==> src/rtl/riscv_trap_ctrl.sv <==
// riscv_trap_ctrl
// Trap sequencer: latches rising-edge interrupt requests, masks them with mie,
// arbitrates them against synchronous exceptions, stalls the pipeline until it
// drains, then emits a single trap strobe with the cause and redirects the PC.
// It also tracks the handler-active state until mret.

module riscv_trap_ctrl #(
    parameter int IRQ_NUM = 16,
    parameter int MXLEN   = 32
) (
    input  logic               clk_i,
    input  logic               rst_i,
    input  logic [IRQ_NUM-1:0] irq_i,
    input  logic [MXLEN-1:0]   mie_i,
    input  logic               exc_valid_i,
    input  logic [3:0]         exc_code_i,
    input  logic               mret_i,
    input  logic               drain_done_i,
    output logic               stall_o,
    output logic               trap_o,
    output logic               pc_sel_o,
    output logic [MXLEN-1:0]   mcause_o,
    output logic               in_trap_o
);

    localparam int IDX_W = 4;

    typedef enum logic [1:0] {
        ST_IDLE    = 2'd0,
        ST_DRAIN   = 2'd1,
        ST_TRAP    = 2'd2,
        ST_HANDLER = 2'd3
    } state_t;

    // Interrupt cause: interrupt flag in the MSB, code 16+k in the low bits.
    function automatic logic [MXLEN-1:0] irq_cause(input logic [IDX_W-1:0] idx);
        logic [MXLEN-1:0] c;
        c            = '0;
        c[MXLEN-1]   = 1'b1;
        c[5:0]       = 6'd16 + {2'b00, idx};
        return c;
    endfunction

    // Exception cause: MSB clear, raw exception code in the low bits.
    function automatic logic [MXLEN-1:0] exc_cause(input logic [3:0] code);
        logic [MXLEN-1:0] c;
        c      = '0;
        c[3:0] = code;
        return c;
    endfunction

    state_t             r_state;
    logic [IRQ_NUM-1:0] r_irq_prev;
    logic [IRQ_NUM-1:0] r_pend;
    logic [MXLEN-1:0]   r_cause;
    logic               r_cap_irq;
    logic [IDX_W-1:0]   r_cap_idx;
    logic               r_stall;
    logic               r_trap;
    logic               r_pc_sel;
    logic               r_in_trap;

    state_t             w_state_nxt;
    logic [MXLEN-1:0]   w_cause_nxt;
    logic               w_cap_irq_nxt;
    logic [IDX_W-1:0]   w_cap_idx_nxt;
    logic [IRQ_NUM-1:0] w_rise;
    logic [IRQ_NUM-1:0] w_elig;
    logic [IRQ_NUM-1:0] w_clr;
    logic [IRQ_NUM-1:0] w_pend_nxt;
    logic [IDX_W-1:0]   w_sel_idx;
    logic               w_unused_mie;

    assign w_rise       = irq_i & ~r_irq_prev;
    assign w_elig       = r_pend & mie_i[16 +: IRQ_NUM];
    // Only mie bits 16.. carry interrupt enables for the platform lines.
    assign w_unused_mie = ^(mie_i & ~(MXLEN'({IRQ_NUM{1'b1}}) << 16));

    // Fixed-priority select: lowest eligible line index wins.
    always_comb begin
        w_sel_idx = {IDX_W{1'b0}};
        for (int k = IRQ_NUM - 1; k >= 0; k--) begin
            w_sel_idx = w_elig[k] ? IDX_W'(k) : w_sel_idx;
        end
    end

    // Pending update: the TRAP cycle clears the captured line, a new edge re-sets it.
    always_comb begin
        w_clr = '0;
        for (int k = 0; k < IRQ_NUM; k++) begin
            w_clr[k] = (r_state == ST_TRAP) && r_cap_irq && (r_cap_idx == IDX_W'(k));
        end
        w_pend_nxt = (r_pend & ~w_clr) | w_rise;
    end

    // Next-state and cause-capture logic of the trap sequencer.
    always_comb begin
        w_state_nxt   = r_state;
        w_cause_nxt   = r_cause;
        w_cap_irq_nxt = r_cap_irq;
        w_cap_idx_nxt = r_cap_idx;
        case (r_state)
            ST_IDLE: begin
                if (exc_valid_i) begin
                    w_state_nxt   = ST_DRAIN;
                    w_cause_nxt   = exc_cause(exc_code_i);
                    w_cap_irq_nxt = 1'b0;
                    w_cap_idx_nxt = {IDX_W{1'b0}};
                end else if (|w_elig) begin
                    w_state_nxt   = ST_DRAIN;
                    w_cause_nxt   = irq_cause(w_sel_idx);
                    w_cap_irq_nxt = 1'b1;
                    w_cap_idx_nxt = w_sel_idx;
                end else begin
                    w_state_nxt   = ST_IDLE;
                end
            end
            ST_DRAIN: begin
                // A late exception displaces a captured interrupt; that line stays pending.
                if (exc_valid_i && r_cap_irq) begin
                    w_cause_nxt   = exc_cause(exc_code_i);
                    w_cap_irq_nxt = 1'b0;
                    w_cap_idx_nxt = {IDX_W{1'b0}};
                end else begin
                    w_cause_nxt   = r_cause;
                end
                if (drain_done_i) begin
                    w_state_nxt = ST_TRAP;
                end else begin
                    w_state_nxt = ST_DRAIN;
                end
            end
            ST_TRAP: begin
                w_state_nxt = ST_HANDLER;
            end
            ST_HANDLER: begin
                // A nested exception outranks a simultaneous mret.
                if (exc_valid_i) begin
                    w_state_nxt   = ST_DRAIN;
                    w_cause_nxt   = exc_cause(exc_code_i);
                    w_cap_irq_nxt = 1'b0;
                    w_cap_idx_nxt = {IDX_W{1'b0}};
                end else if (mret_i) begin
                    w_state_nxt = ST_IDLE;
                end else begin
                    w_state_nxt = ST_HANDLER;
                end
            end
            default: begin
                w_state_nxt = ST_IDLE;
            end
        endcase
    end

    // Edge-detect history and pending interrupt latches.
    always_ff @(posedge clk_i or posedge rst_i) begin
        if (rst_i) begin
            r_irq_prev <= '0;
            r_pend     <= '0;
        end else begin
            r_irq_prev <= irq_i;
            r_pend     <= w_pend_nxt;
        end
    end

    // FSM state, captured cause and registered outputs derived from the next state.
    always_ff @(posedge clk_i or posedge rst_i) begin
        if (rst_i) begin
            r_state   <= ST_IDLE;
            r_cause   <= '0;
            r_cap_irq <= 1'b0;
            r_cap_idx <= {IDX_W{1'b0}};
            r_stall   <= 1'b0;
            r_trap    <= 1'b0;
            r_pc_sel  <= 1'b0;
            r_in_trap <= 1'b0;
        end else begin
            r_state   <= w_state_nxt;
            r_cause   <= w_cause_nxt;
            r_cap_irq <= w_cap_irq_nxt;
            r_cap_idx <= w_cap_idx_nxt;
            r_stall   <= (w_state_nxt == ST_DRAIN) || (w_state_nxt == ST_TRAP);
            r_trap    <= (w_state_nxt == ST_TRAP);
            r_pc_sel  <= (w_state_nxt == ST_TRAP);
            // Handler flag persists through a nested trap and drops only on return to IDLE.
            r_in_trap <= (w_state_nxt == ST_HANDLER) ||
                         (r_in_trap && (w_state_nxt != ST_IDLE));
        end
    end

    assign stall_o   = r_stall;
    assign trap_o    = r_trap;
    assign pc_sel_o  = r_pc_sel;
    assign mcause_o  = r_cause;
    assign in_trap_o = r_in_trap;

endmodule

==> config.mk <==
export PLATFORM = ihp-sg13g2
export DESIGN_NAME = riscv_trap_ctrl
export DESIGN_NICKNAME = d
export VERILOG_FILES = /design/src/rtl/riscv_trap_ctrl.sv
export SDC_FILE = /design/constraint.sdc
export NUM_CORES = 1
export LEC_CHECK = 0
export ABC_CLOCK_PERIOD_IN_PS = 1550
export CAP_MARGIN = 15
export CORE_UTILIZATION = 61
export DETAILED_ROUTE_END_ITERATION = 10
export DONT_BUFFER_PORTS = 1
export HOLD_SLACK_MARGIN = 0.1
export PLACE_DENSITY = 0.81
export SYNTH_ARGS = -nofsm -noshare
export SYNTH_HDL_FRONTEND = slang
export SYNTH_SLANG_ARGS = --single-unit
==> constraint.sdc <==
create_clock -name clk_i -period 1.55 [get_ports clk_i]
set_input_delay 0.31 -clock clk_i [delete_from_list [all_inputs] [get_ports clk_i]]
set_output_delay 0.31 -clock clk_i [all_outputs]
set_load 0.005 [all_outputs]
# == Word level (Yosys, flattened, before mapping) ==
# Index checks and enable logic that the tools add are counted.
# word_totals
reg_bits,74
inputBits,57
# op_classes
addsub,1
eq_ne,24
mux,37
bitwise_logic,6
n_reduce_logical,27
# op_table
op,n
$mux W32,4
$pmux W32 S3,1
$mux W4,20
$and A16 B16 Y16,3
$eq A4 B4 Y1 const B,8
$not A16 Y16,2
$logic_and A1 B1 Y1,19
$eq A4 B3 Y1 const B,4
$or A16 B16 Y16,1
$reduce_or A16 Y1,1
$pmux W4 S3,1
$eq A2 B2 Y1 const B,4
$eq A4 B2 Y1 const B,2
$pmux W2 S4,1
$add A5 B4 Y6 const A,1
$mux W1,6
$mux W2,3
$eq A2 B1 Y1 const B,2
$eq A4 B1 Y1 const B,1
$logic_not A4 Y1,1
$ne A2 B2 Y1 const B,2
$reduce_and A4 Y1,1
$ne A3 B3 Y1 const B,1
$pmux W1 S3,1
other kinds (4),5

# == Depth between registers and ports, before layout ==
# Gate-level depths: netlist of the first run.
# depth
depth_word,21
depth_mapped,7

# == Least setup slack after synthesis of the first run ==
# OpenSTA, ideal clock, no wires.
# synth_path
kind,input port to flip-flop
from,in mie_i[16]
to,reg r_cap_idx[3]
setup_ps,122
arrival_ps,1274
required_ps,1428
setup_slack_ps,154
path_stages,6
path_buffers,1
path_cell_list,a221oi_1 -> nand4_1 -> o21ai_1 -> and2_1 -> buf_8 -> mux2_1
# synth_between
elab_chain_len,5
# synth_rtl
item,line,rtl
"start, declared",14,"input logic [MXLEN-1:0] mie_i,"
$and A16 B16 Y16 *,75,assign w_elig = r_pend & mie_i[16 +: IRQ_NUM];
"parallel branches: the longest is 4 deep, another holds $reduce_or A16 Y1",--,
"end signal, assigned",172,r_cap_idx <= {IDX_W{1'b0}};
"end signal, assigned",181,r_cap_idx <= w_cap_idx_nxt;
"end, declared",57,logic [IDX_W-1:0] r_cap_idx;
# Every way passes the cells marked *. The select of a mux whose other input is x is not followed.
# A chain may end at the register's enable or synchronous reset.

# == Worst setup path in the final report of the first run ==
# layout_path
from,reg r_pend[0]
to,reg r_cap_idx[3]
# layout_between
elab_chain_len,5
# layout_rtl
item,line,rtl
"start, declared",54,logic [IRQ_NUM-1:0] r_pend;
"start signal, assigned",162,r_pend <= w_pend_nxt;
$and A16 B16 Y16 *,75,
"parallel branches: the longest is 4 deep, another holds $reduce_or A16 Y1",--,
# Marks and branches as above.

==> results of run 1 <==
## Yosys cell counts
cell              n
sg13g2_a21o_1     4
sg13g2_a21oi_1    4
sg13g2_a221oi_1   7
sg13g2_a22oi_1   10
sg13g2_and2_1     8
sg13g2_buf_1     30
sg13g2_buf_8      1
sg13g2_dfrbpq_1  46
sg13g2_inv_1     26
sg13g2_mux2_1     1
sg13g2_nand2_1   19
sg13g2_nand2b_1   8
sg13g2_nand3_1    6
sg13g2_nand3b_1   1
sg13g2_nand4_1    5
sg13g2_nor2_1    10
sg13g2_nor2b_1    4
sg13g2_nor3_1     2
sg13g2_nor4_1     1
sg13g2_o21ai_1   38
sg13g2_or2_1      1
sg13g2_or3_1      1
sg13g2_tielo      1
## area by class of cell
type	count	area (um2)
Clock buffer	9	131
Clock inverter	2	10.9
Fill cell	253	1700
Inverter	26	142
Multi-Input combinational cell	130	1220
Sequential cell	46	2250
Tie cell	26	189
Timing Repair Buffer	26	336
## how the worst max path moves through the flow
stage	end	cells after the start	slack, ns	start
detailed placement	r_cap_idx[3]	5	0.13	mie_i[16]
global route	mcause_o[2]	6	0.1	r_pend[0]
global placement	r_cap_idx[3]	5	0.15	mie_i[16]
CTS	r_cap_idx[3]	5	0.26	r_pend[0]
finish	r_cap_idx[3]	5	0.24	r_pend[0]
floorplan	r_cap_idx[3]	6	0.15	mie_i[16]
## worst max-delay path, stage by stage (launching register included)
cell and delay, ns:
sg13g2_dfrbpq_1 0.20, sg13g2_a221oi_1 0.23, sg13g2_nand4_1 0.19, sg13g2_o21ai_1 0.15, sg13g2_and2_1 0.23, sg13g2_mux2_1 0.20
## routing by layer
metal	part of all wire (%)	vias to the layer above
Metal2	52	746
Metal3	45	45
Metal4	2.9	0
Metal5	0	-
Metal1	-	843
## metrics by stage
step / hold slack (ns) / power, uW / util, % / setup slack [ns]
after floorplan: 0.244 / 2210 / - / 0.154
after global placement: 0.245 / 2250 / 64.8 / 0.148
after detailed placement: 0.249 / 2260 / 64.8 / 0.134
after CTS: 0.110 / 2710 / 67.2 / 0.257
after global routing: 0.159 / 2860 / 71.6 / 0.0986
final: 0.180 / 2720 / 71.6 / 0.243
## power by group
group	total, uW	internal (uW)	switching [uW]
clock	453	217	236
combinational	397	175	221
sequential	1880	1770	103
total	2720	2160	560
## sequential cells by signal (all words and copies together), names as in the netlist
signal,flops
stall_o,1
in_trap_o,1
r_state,2
mcause_o,5
r_pend,16
r_cap_idx,4
pc_sel_o,1
r_irq_prev,16
## logic make-up after synthesis
logic type	count (synthesis)
AND/OR/NAND/NOR	66
other	1
multiplexers	1
buffers and inverters	57
flip-flops	46
AO/OA/AOI/OAI	63
==> impl_metrics.yaml, run 1 <==
placement:
  dpl.cell_count: 238
  postPlaceCellArea_um2: 3880
  portBuffers: 0
  gpl.final_weighted_congestion: 0.506
  hpwlAfterDp_mm: 5.53
routing:
  drt_wl_total_mm: 7.02
  wirelength_metal2_mm: 3.69
  drt_drc_violations_left: 0
  postRouteAntennaNets: 0
  total_number_of_vias: 1634
  wire_per_inst_um: 26.5
  metal4_length_um: 202
  detail_route.iter0.violations: 99
  wl_metal3_mm: 3.13
  routed_via_density: 6.17
  firstDrtPassIters: 4
cells_and_area:
  num_antenna_cells: 0
  final_common_cell: "sg13g2_dfrbpq_1"
  stdcell_area_um2: 4290
  leading_cell_types_in_the_layout_fill_and_taps_excluded: "sg13g2_dfrbpq_1 (46), sg13g2_o21ai_1 (38), sg13g2_inv_1 (28)"
  net_count_final: 322
  growth_of_design_area_from_synthesis_to_finish_pct: 10.8
  ratio_of_cells_with_drive_above_1_in_the_final_layout_pct: 3.77
  final_cell_count_no_fill: 265
timing:
  maxSlewViolCount: 0
  drv_fanout: 0
  period_share_pct: 84.3
  timing_worst_slew_pin_value_ns: 0.326
  max_freq_ghz: 0.765
  clock_skew_ns: 0.00508
  worst_slew_margin_rel_pct: 87.0
  hold_violations: 0
  rsz0062_at_grt: "false"
  post-route-min-period_ns: 1.31
  report.final.setup_viol: 0
  tns_ns: 0
clock_tree:
  cts.repair.resized: 0
  cts_tree: "done"
  cts_max_path_buffers: 2
  cts_post_setup_buffers_inserted: 0
  tritoncts_num_sinks: 46
  ctsHoldBuffers: 0
  clock_tree.htree_level_count: 3
  clk_transition_reported_paths_ns: 0.04
  numCtsBuffers: 9
  insertion_delay_ns: 0.22
  ctsRootBufferMaster: "sg13g2_buf_4"
yosys:
  postSynthRegisterBits: 46
  share_of_the_synthesized_area_in_the_top_cell_type_pct: 58.3
  synthDominantAreaCellType: "sg13g2_dfrbpq_1"
  synth_compound_gate_area_share_pct: 16.6
  synth.area.mux_share_pct: 0.469
  synth-warning-count: 1
  postSynthCellCount: 234
  post_synth_xor_area_fraction_pct: 0
  fraction_of_the_mapped_netlist_area_in_simple_logic_gates_pct: 14.6
  synth_comb_area_leader: "compound AO/OA/AOI/OAI gates"
  syn_area_per_cell_um2: 16.5
  ys_types: 23
  syn-cell-area_um2: 3870
  yosysSeqAreaShare_pct: 58.3
  ys_top_cells_by_area: "sg13g2_dfrbpq_1 (58%), sg13g2_o21ai_1 (8.9%), sg13g2_buf_1 (5.6%)"
setup_path:
  critical_path.reg2reg.startpoint: "r_pend[0]"
  crit_path_end_kind: "flip-flop"
  critPathLaunchType: "flip-flop"
  worst_ep_arrival_time_ns: 1.40
  worst-endpoint-required_ns: 1.65
  largest_fanout_on_the_critical_path: 8
  reg2reg_slack_ns: 0.24
  worst_r2r_endpoint: "r_cap_idx[3]"
  timing_worst_setup_path_type: "flip-flop to flip-flop"
  ff2ff_path_depth: 5
grt:
  initial_antenna_violation_count: 0
  global_route.peak_usage_layer: "Metal2"
  track_usage_pct: 7.22
  grtUsagemetal2_pct: 18.0
  first_global_vias: 1576
  grt_overflow: 0
  groute.layer.metal3.usage_pct: 11.6
  grt_pass1_wl_mm: 10.2
  grt.metal4_usage_pct: 0
  pin_count_of_the_biggest_net_entering_global_routing: 9
floorplanning:
  core-area_um2: 5990
  initial_utilization_pct: 64.6
  design.portCount: 93
  dieHeight_um: 115
  die_area_um2: 13100
  taps: 0
  num_rows: 20
  die_x_um: 115
worst_hold_path:
  whs_path_depth: 2
  min-delay-path-class: "input port to flip-flop"
  min_delay_worst_endpoint: "pc_sel_o"
  hold_start: "drain_done_i"
flow_run:
  drv.max_cap_violation_count: 0
power:
  power.density_cell_area_nw_per_um2: 636
  leakagePower_uw: 0.135
  vdd.ir_drop.worst_mv: 7.04
run_status:
  result_of_the_run: "completed"
No activity file was read; power rests on OpenSTA's default activity.
==> run 2: changes to the inputs <==
--- a/config.mk
+++ b/config.mk
@@ -5,7 +5,8 @@
 export SDC_FILE = /design/constraint.sdc
 export NUM_CORES = 1
 export LEC_CHECK = 0
-export ABC_CLOCK_PERIOD_IN_PS = 1550
+export ABC_AREA = 1
+export ABC_CLOCK_PERIOD_IN_PS = 1300
 export CAP_MARGIN = 15
 export CORE_UTILIZATION = 61
 export DETAILED_ROUTE_END_ITERATION = 10
==> constraint.sdc (replaced) <==
create_clock -name clk_i -period 1.3 [get_ports clk_i]
set_input_delay 0.26 -clock clk_i [delete_from_list [all_inputs] [get_ports clk_i]]
set_output_delay 0.26 -clock clk_i [all_outputs]
set_load 0.005 [all_outputs]
==> run 2 against run 1 <==
Count of clock-buffer cells in the layout unchanged. Critical path depth up 6. Global-route usage up 0.26 points. Clock power up 22%. Maximum frequency up 11%. Largest cell class unchanged.
==> impl_metrics.yaml, run 2 <==
run_status:
  result_of_the_run: "completed"
worst_hold_path:
  min-delay-path-class: "input port to flip-flop"
  hold_start: "irq_i[15]"
  whs_path_depth: 2
  min_delay_worst_endpoint: "r_pend[15]"
floorplanning:
  num_rows: 20
  taps: 0
  core-area_um2: 6020
  design.portCount: 93
  dieHeight_um: 115
  initial_utilization_pct: 64.7
  die_area_um2: 13200
  die_x_um: 115
routing:
  routed_via_density: 5.24
  postRouteAntennaNets: 0
  drt_wl_total_mm: 6.72
  wire_per_inst_um: 23.7
  detail_route.iter0.violations: 103
  total_number_of_vias: 1484
  drt_drc_violations_left: 0
  firstDrtPassIters: 4
yosys:
  ys_top_cells_by_count: "sg13g2_nand2_1 (49), sg13g2_dfrbpq_1 (46), sg13g2_o21ai_1 (42)"
  synthDominantAreaCellType: "sg13g2_dfrbpq_1"
  syn-cell-area_um2: 3900
  yosysSeqAreaShare_pct: 57.8
  postSynthRegisterBits: 46
  synthMostInstantiatedCell: "sg13g2_nand2_1"
  syn_area_per_cell_um2: 15.5
  ys_dominant_reg_cell: "sg13g2_dfrbpq_1"
  synth-warning-count: 1
  ys_types: 22
  postSynthCellCount: 251
  ys_top_cells_by_area: "sg13g2_dfrbpq_1 (58%), sg13g2_o21ai_1 (9.8%), sg13g2_nand2_1 (9.1%)"
  share_of_the_synthesized_area_in_the_top_cell_type_pct: 57.8
setup_path:
  worstPathCellList: "nand2_2, nand2_2, nand2b_2, nor2_2, nand4_1, nand3_1, nand2_2, nand2_2, buf_4, inv_4, o21ai_1"
  ff2ff_path_depth: 11
  critPathMaxStageDelay_ns: 0.20
  largest_fanout_on_the_critical_path: 5
  critical_path.reg2reg.startpoint: "r_pend[13]"
  worst_r2r_endpoint: "r_cap_idx[1]"
  worst_ep_arrival_time_ns: 1.26
  critPathLaunchType: "flip-flop"
  timing.critical_path.slowest_stage_cell: "sg13g2_dfrbpq_1"
  critPathBufInv: 2
  path_common_cell: "sg13g2_nand2_2"
  reg2reg_slack_ns: 0.13
  critical-path-top-delay-family: "simple AND/OR/NAND/NOR gates"
  crit_path_end_kind: "flip-flop"
  worst-endpoint-required_ns: 1.39
  timing_worst_setup_path_type: "flip-flop to flip-flop"
placement:
  portBuffers: 0
  hpwlAfterDp_mm: 5.51
  gpl.final_weighted_congestion: 0.503
  dpl.cell_count: 256
cells_and_area:
  final_common_cell: "sg13g2_nand2_1"
  final_cell_count_no_fill: 283
  ratio_of_cells_with_drive_above_1_in_the_final_layout_pct: 12.0
  area_taken_by_multi_input_logic_gates_um2: 1190
  seqCellArea_um2: 2250
  leading_cell_types_in_the_layout_fill_and_taps_excluded: "sg13g2_nand2_1 (49), sg13g2_dfrbpq_1 (46), sg13g2_o21ai_1 (42)"
  final.fill_count: 282
  net_count_final: 340
  growth_of_design_area_from_synthesis_to_finish_pct: 11.6
  num_antenna_cells: 0
timing:
  rsz0062_at_grt: "false"
  max_freq_ghz: 0.851
  timing_worst_slew_pin_value_ns: 0.228
  report.final.setup_viol: 0
  post-route-min-period_ns: 1.17
  worst_slew_margin_rel_pct: 90.9
  hold_violations: 0
  drv_fanout: 0
  maxSlewViolCount: 0
  period_share_pct: 90.3
  tns_ns: 0
  clock_skew_ns: 0.00495
  fin_hold_ws_ns: 0.130
grt:
  grt_overflow: 0
  track_usage_pct: 7.47
  grt_pass1_wl_mm: 10.4
  initial_antenna_violation_count: 0
  pin_count_of_the_biggest_net_entering_global_routing: 9
  first_global_vias: 1615
clock_tree:
  tritoncts_num_sinks: 46
  ctsHoldBuffers: 16
  cts_tree: "done"
  clock_tree.htree_level_count: 3
  insertion_delay_ns: 0.23
  numCtsBuffers: 9
  cts_max_path_buffers: 2
  cts_post_setup_buffers_inserted: 0
  clk_transition_reported_paths_ns: 0.05
  ctsRootBufferMaster: "sg13g2_buf_4"
  cts.repair.resized: 0
power:
  vdd.ir_drop.worst_mv: 4.41
  power.density_cell_area_nw_per_um2: 774
  totalPowerFinal_uw: 3370
  leakagePower_uw: 0.130
flow_run:
  drv.max_cap_violation_count: 0
run 2: changes by cell type after synthesis, sizes merged, moves of 2 or more:
cell and change:
a21o -4, a221oi -7, a22oi -7, and2 -7
and3 +2, inv +11, nand2 +44, nand2b -2
nand3 -2, nand4 -4, nor2 -3, o21ai +4
run 2: power by group:
group / total, uW / internal [uW] / switching [uW]
logic: 592 / 253 / 339
clock network: 552 / 259 / 293
registers: 2220 / 2130 / 97.7
total: 3370 / 2640 / 729
run 2: cell families (layout without fill, tap and decap cells):
kind of cell / after synthesis / after routing / share of synthesized area (%)
compound gates: 49 / 49 / 11.5
buf+inv: 67 / 74 / 11.4
flops: 46 / 46 / 57.8
other cells: 1 / 26 / 0.186
simple gates: 88 / 88 / 19.1
run 2: worst max path at each step:
stage               start            to  slack (ns)  cells past startpoint
6_report       r_pend[13]  r_cap_idx[1]        0.13                     11
5_1_grt        r_pend[13]  r_cap_idx[0]       0.002                     12
4_1_cts        r_pend[13]  r_cap_idx[1]        0.11                     11
3_5_place_dp    mie_i[29]  r_cap_idx[0]        0.06                     12
3_3_place_gp    mie_i[29]  r_cap_idx[0]        0.09                     12
2_1_floorplan       rst_i     in_trap_o        0.03                      1
run 2: area by class of cell:
type / count / share of cell area, %
Tie cell: 26 / 4.34
Clock buffer: 9 / 3.00
Inverter: 37 / 4.84
Clock inverter: 2 / 0.250
Sequential cell: 46 / 51.8
Timing Repair Buffer: 26 / 8.34
Multi-Input combinational cell: 137 / 27.4
run 2: metrics by stage:
step	util [%]	setup slack, ns	instance area, um2
after CTS	72.2	0.109	4350
after detailed placement	65.5	0.0605	3950
after global placement	65.5	0.0938	3950
after floorplan	-	0.0288	4080
final	72.2	0.126	4350
after global routing	72.2	0.00231	4350
run 2: metal layers:
metal	up-vias	wire length (um)	GRT usage, %
Metal3	26	3000	11.9
Metal2	621	3560	18.8
Metal4	0	155	0
Metal5	-	0	0
Metal1	837	-	-
run 2: worst reg2reg max path, stage delays in order, from the launching register on:
cell,delay [ns]
sg13g2_dfrbpq_1,0.20
sg13g2_nand2_2,0.04
sg13g2_nand2_2,0.05
sg13g2_nand2b_2,0.12
sg13g2_nor2_2,0.07
sg13g2_nand4_1,0.11
sg13g2_nand3_1,0.09
sg13g2_nand2_2,0.07
sg13g2_nand2_2,0.05
sg13g2_buf_4,0.11
sg13g2_inv_4,0.03
sg13g2_o21ai_1,0.10
==> run 3: changes to the inputs <==
--- a/config.mk
+++ b/config.mk
@@ -13,6 +13,7 @@
 export DONT_BUFFER_PORTS = 1
 export HOLD_SLACK_MARGIN = 0.1
 export PLACE_DENSITY = 0.81
+export SETUP_SLACK_MARGIN = 0.5
 export SYNTH_ARGS = -nofsm -noshare
 export SYNTH_HDL_FRONTEND = slang
 export SYNTH_SLANG_ARGS = --single-unit
==> run 3 against run 2 <==
Register-to-register slack improved by 0.05 ns. Utilization is 5.2 points higher. Count of clock-buffer cells in the layout up 5. Total power increased by 6.2%. Design area is 7.3% higher. Sequential share of layout area fell by 3.2 points. Clock power is 11% higher. Sequential cell count stayed put. First-iteration DRC count is 61% lower. Critical path depth is the same. Worst setup slack improved by 0.048 ns. Critical endpoint is now mcause_o[3].
==> impl_metrics.yaml, run 3 (synthesis gave the netlist of run 2 again) <==
timing:
  worst_slew_margin_rel_pct: 91.1
  drv_fanout: 0
  hold_violations: 0
  clock_skew_ns: 0.00751
  post-route-min-period_ns: 1.13
  period_share_pct: 86.6
  rsz0062_at_grt: "true"
  max_freq_ghz: 0.888
  timing_worst_slew_pin_value_ns: 0.222
  report.final.setup_viol: 0
  tns_ns: 0
  maxSlewViolCount: 0
power:
  leakagePower_uw: 0.121
  power.density_cell_area_nw_per_um2: 766
  netSwitchingPower_uw: 815
  totalPowerFinal_uw: 3580
  power.clock.fraction_pct: 17.1
  internal_power_uw: 2760
  sw_frac_of_total_pct: 22.8
  vdd.ir_drop.worst_mv: 6.11
  power.share.sequential_pct: 62.6
  comb_power_share_pct: 20.3
grt:
  initial_antenna_violation_count: 0
  track_usage_pct: 7.91
  pin_count_of_the_biggest_net_entering_global_routing: 9
  grt_overflow: 0
  grt_pass1_wl_mm: 11.0
  first_global_vias: 1697
setup_path:
  timing.critical_path.slowest_stage_cell: "sg13g2_dfrbpq_2"
  largest_fanout_on_the_critical_path: 6
  critical-path-top-delay-family: "simple AND/OR/NAND/NOR gates"
  worst_ep_arrival_time_ns: 1.23
  critPathBufInv: 1
  critPathMaxStageDelay_ns: 0.19
  timing_worst_setup_path_type: "flip-flop to flip-flop"
  worst-endpoint-required_ns: 1.40
  path_common_cell: "sg13g2_nand2_2"
  crit_path_end_kind: "flip-flop"
  worstPathCellList: "nand2_2, nand2_2, nand2b_2, nor2_2, nand4_1, nand3_1, nand2_2, nand2_2, buf_1, nor2_2, a22oi_1"
  critPathLaunchType: "flip-flop"
floorplanning:
  taps: 0
  num_rows: 20
  die_area_um2: 13200
  initial_utilization_pct: 64.7
  design.portCount: 93
  dieHeight_um: 115
  core-area_um2: 6020
  die_x_um: 115
cells_and_area:
  ratio_of_cells_with_drive_above_1_in_the_final_layout_pct: 23.5
  growth_of_design_area_from_synthesis_to_finish_pct: 19.7
  num_antenna_cells: 0
  seqCellArea_um2: 2270
  final_common_cell: "sg13g2_o21ai_1"
  leading_cell_types_in_the_layout_fill_and_taps_excluded: "sg13g2_o21ai_1 (42), sg13g2_dfrbpq_1 (39), sg13g2_nand2_2 (34)"
  final.fill_count: 237
  area_taken_by_multi_input_logic_gates_um2: 1280
  net_count_final: 362
worst_hold_path:
  min-delay-path-class: "input port to flip-flop"
clock_tree:
  cts_tree: "done"
  clock_tree.htree_level_count: 3
  tritoncts_num_sinks: 46
  cts_max_path_buffers: 2
  ctsRootBufferMaster: "sg13g2_buf_4"
  numCtsBuffers: 9
  clk_transition_reported_paths_ns: 0.05
  insertion_delay_ns: 0.23
routing:
  firstDrtPassIters: 4
  postRouteAntennaNets: 0
  total_number_of_vias: 1682
  routed_via_density: 5.43
  wire_per_inst_um: 23.9
  drt_wl_total_mm: 7.42
  detail_route.iter0.violations: 40
  drt_drc_violations_left: 0
run_status:
  result_of_the_run: "completed"
placement:
  portBuffers: 0
  hpwlAfterDp_mm: 5.55
  gpl.final_weighted_congestion: 0.525
flow_run:
  drv.max_cap_violation_count: 0
-- run 3: final timing paths --
check                               start            end  slack (ns)  depth (start not counted)
max                            r_pend[13]    mcause_o[3]        0.17                         11
min                             irq_i[13]     r_pend[13]        0.13                          2
max reg2reg                    r_pend[13]    mcause_o[3]        0.17                         11
min reg2reg                r_irq_prev[11]     r_pend[11]        0.26                          1
max in group asynchronous           rst_i    mcause_o[1]        0.71                          3
min in group asynchronous           rst_i  r_irq_prev[1]        0.18                          1
-- run 3: layer usage --
metal,global-route usage (%),routed length [um]
Metal2,19.8,3970
Metal3,12.5,3180
Metal4,0.293,271
Metal5,0,0
-- run 3: area by class of cell --
| class | instances | share of cell area [%] |
|---|---|---|
| clock inverter | 2 | 0.233 |
| timing repair buffer | 48 | 11.2 |
| tie | 26 | 4.04 |
| inverter | 37 | 4.82 |
| clock buffer | 14 | 3.58 |
| multi-input combinational | 137 | 27.5 |
| sequential | 46 | 48.6 |
-- run 3: stage by stage --
step                std cells  hold slack [ns]  area (um2)  utilization [%]  setup WS [ns]
CTS                       304            0.122        4590             76.1          0.199
detailed placement        256            0.250        3970             65.9         0.0930
floorplan                 276            0.244        4110                -          0.222
finish                    310            0.131        4670             77.5          0.174
global route              310            0.109        4670             77.5         0.0913
global placement          256            0.246        3970             65.9          0.104
-- run 3: what timing repair did --
action | 4_1_cts | 5_1_grt
gates resized for setup | 23 | 11
endpoints found under the hold margin | 16 | 0
hold buffers | 16 | 0
setup buffers | 16 | 6
setup endpoints to repair | 28 | 28
pin swaps | 9 | 5
-- run 3: power by group through the flow --
| stage | Sequential (uW) | Combinational, uW | Clock, uW |
|---|---|---|---|
| detailed placement | 2260 | 545 | 0 |
| finish | 2240 | 727 | 611 |
| CTS | 2240 | 637 | 629 |
| global placement | 2250 | 526 | 0 |
| global route | 2260 | 803 | 681 |
| floorplan | 2220 | 458 | 0 |
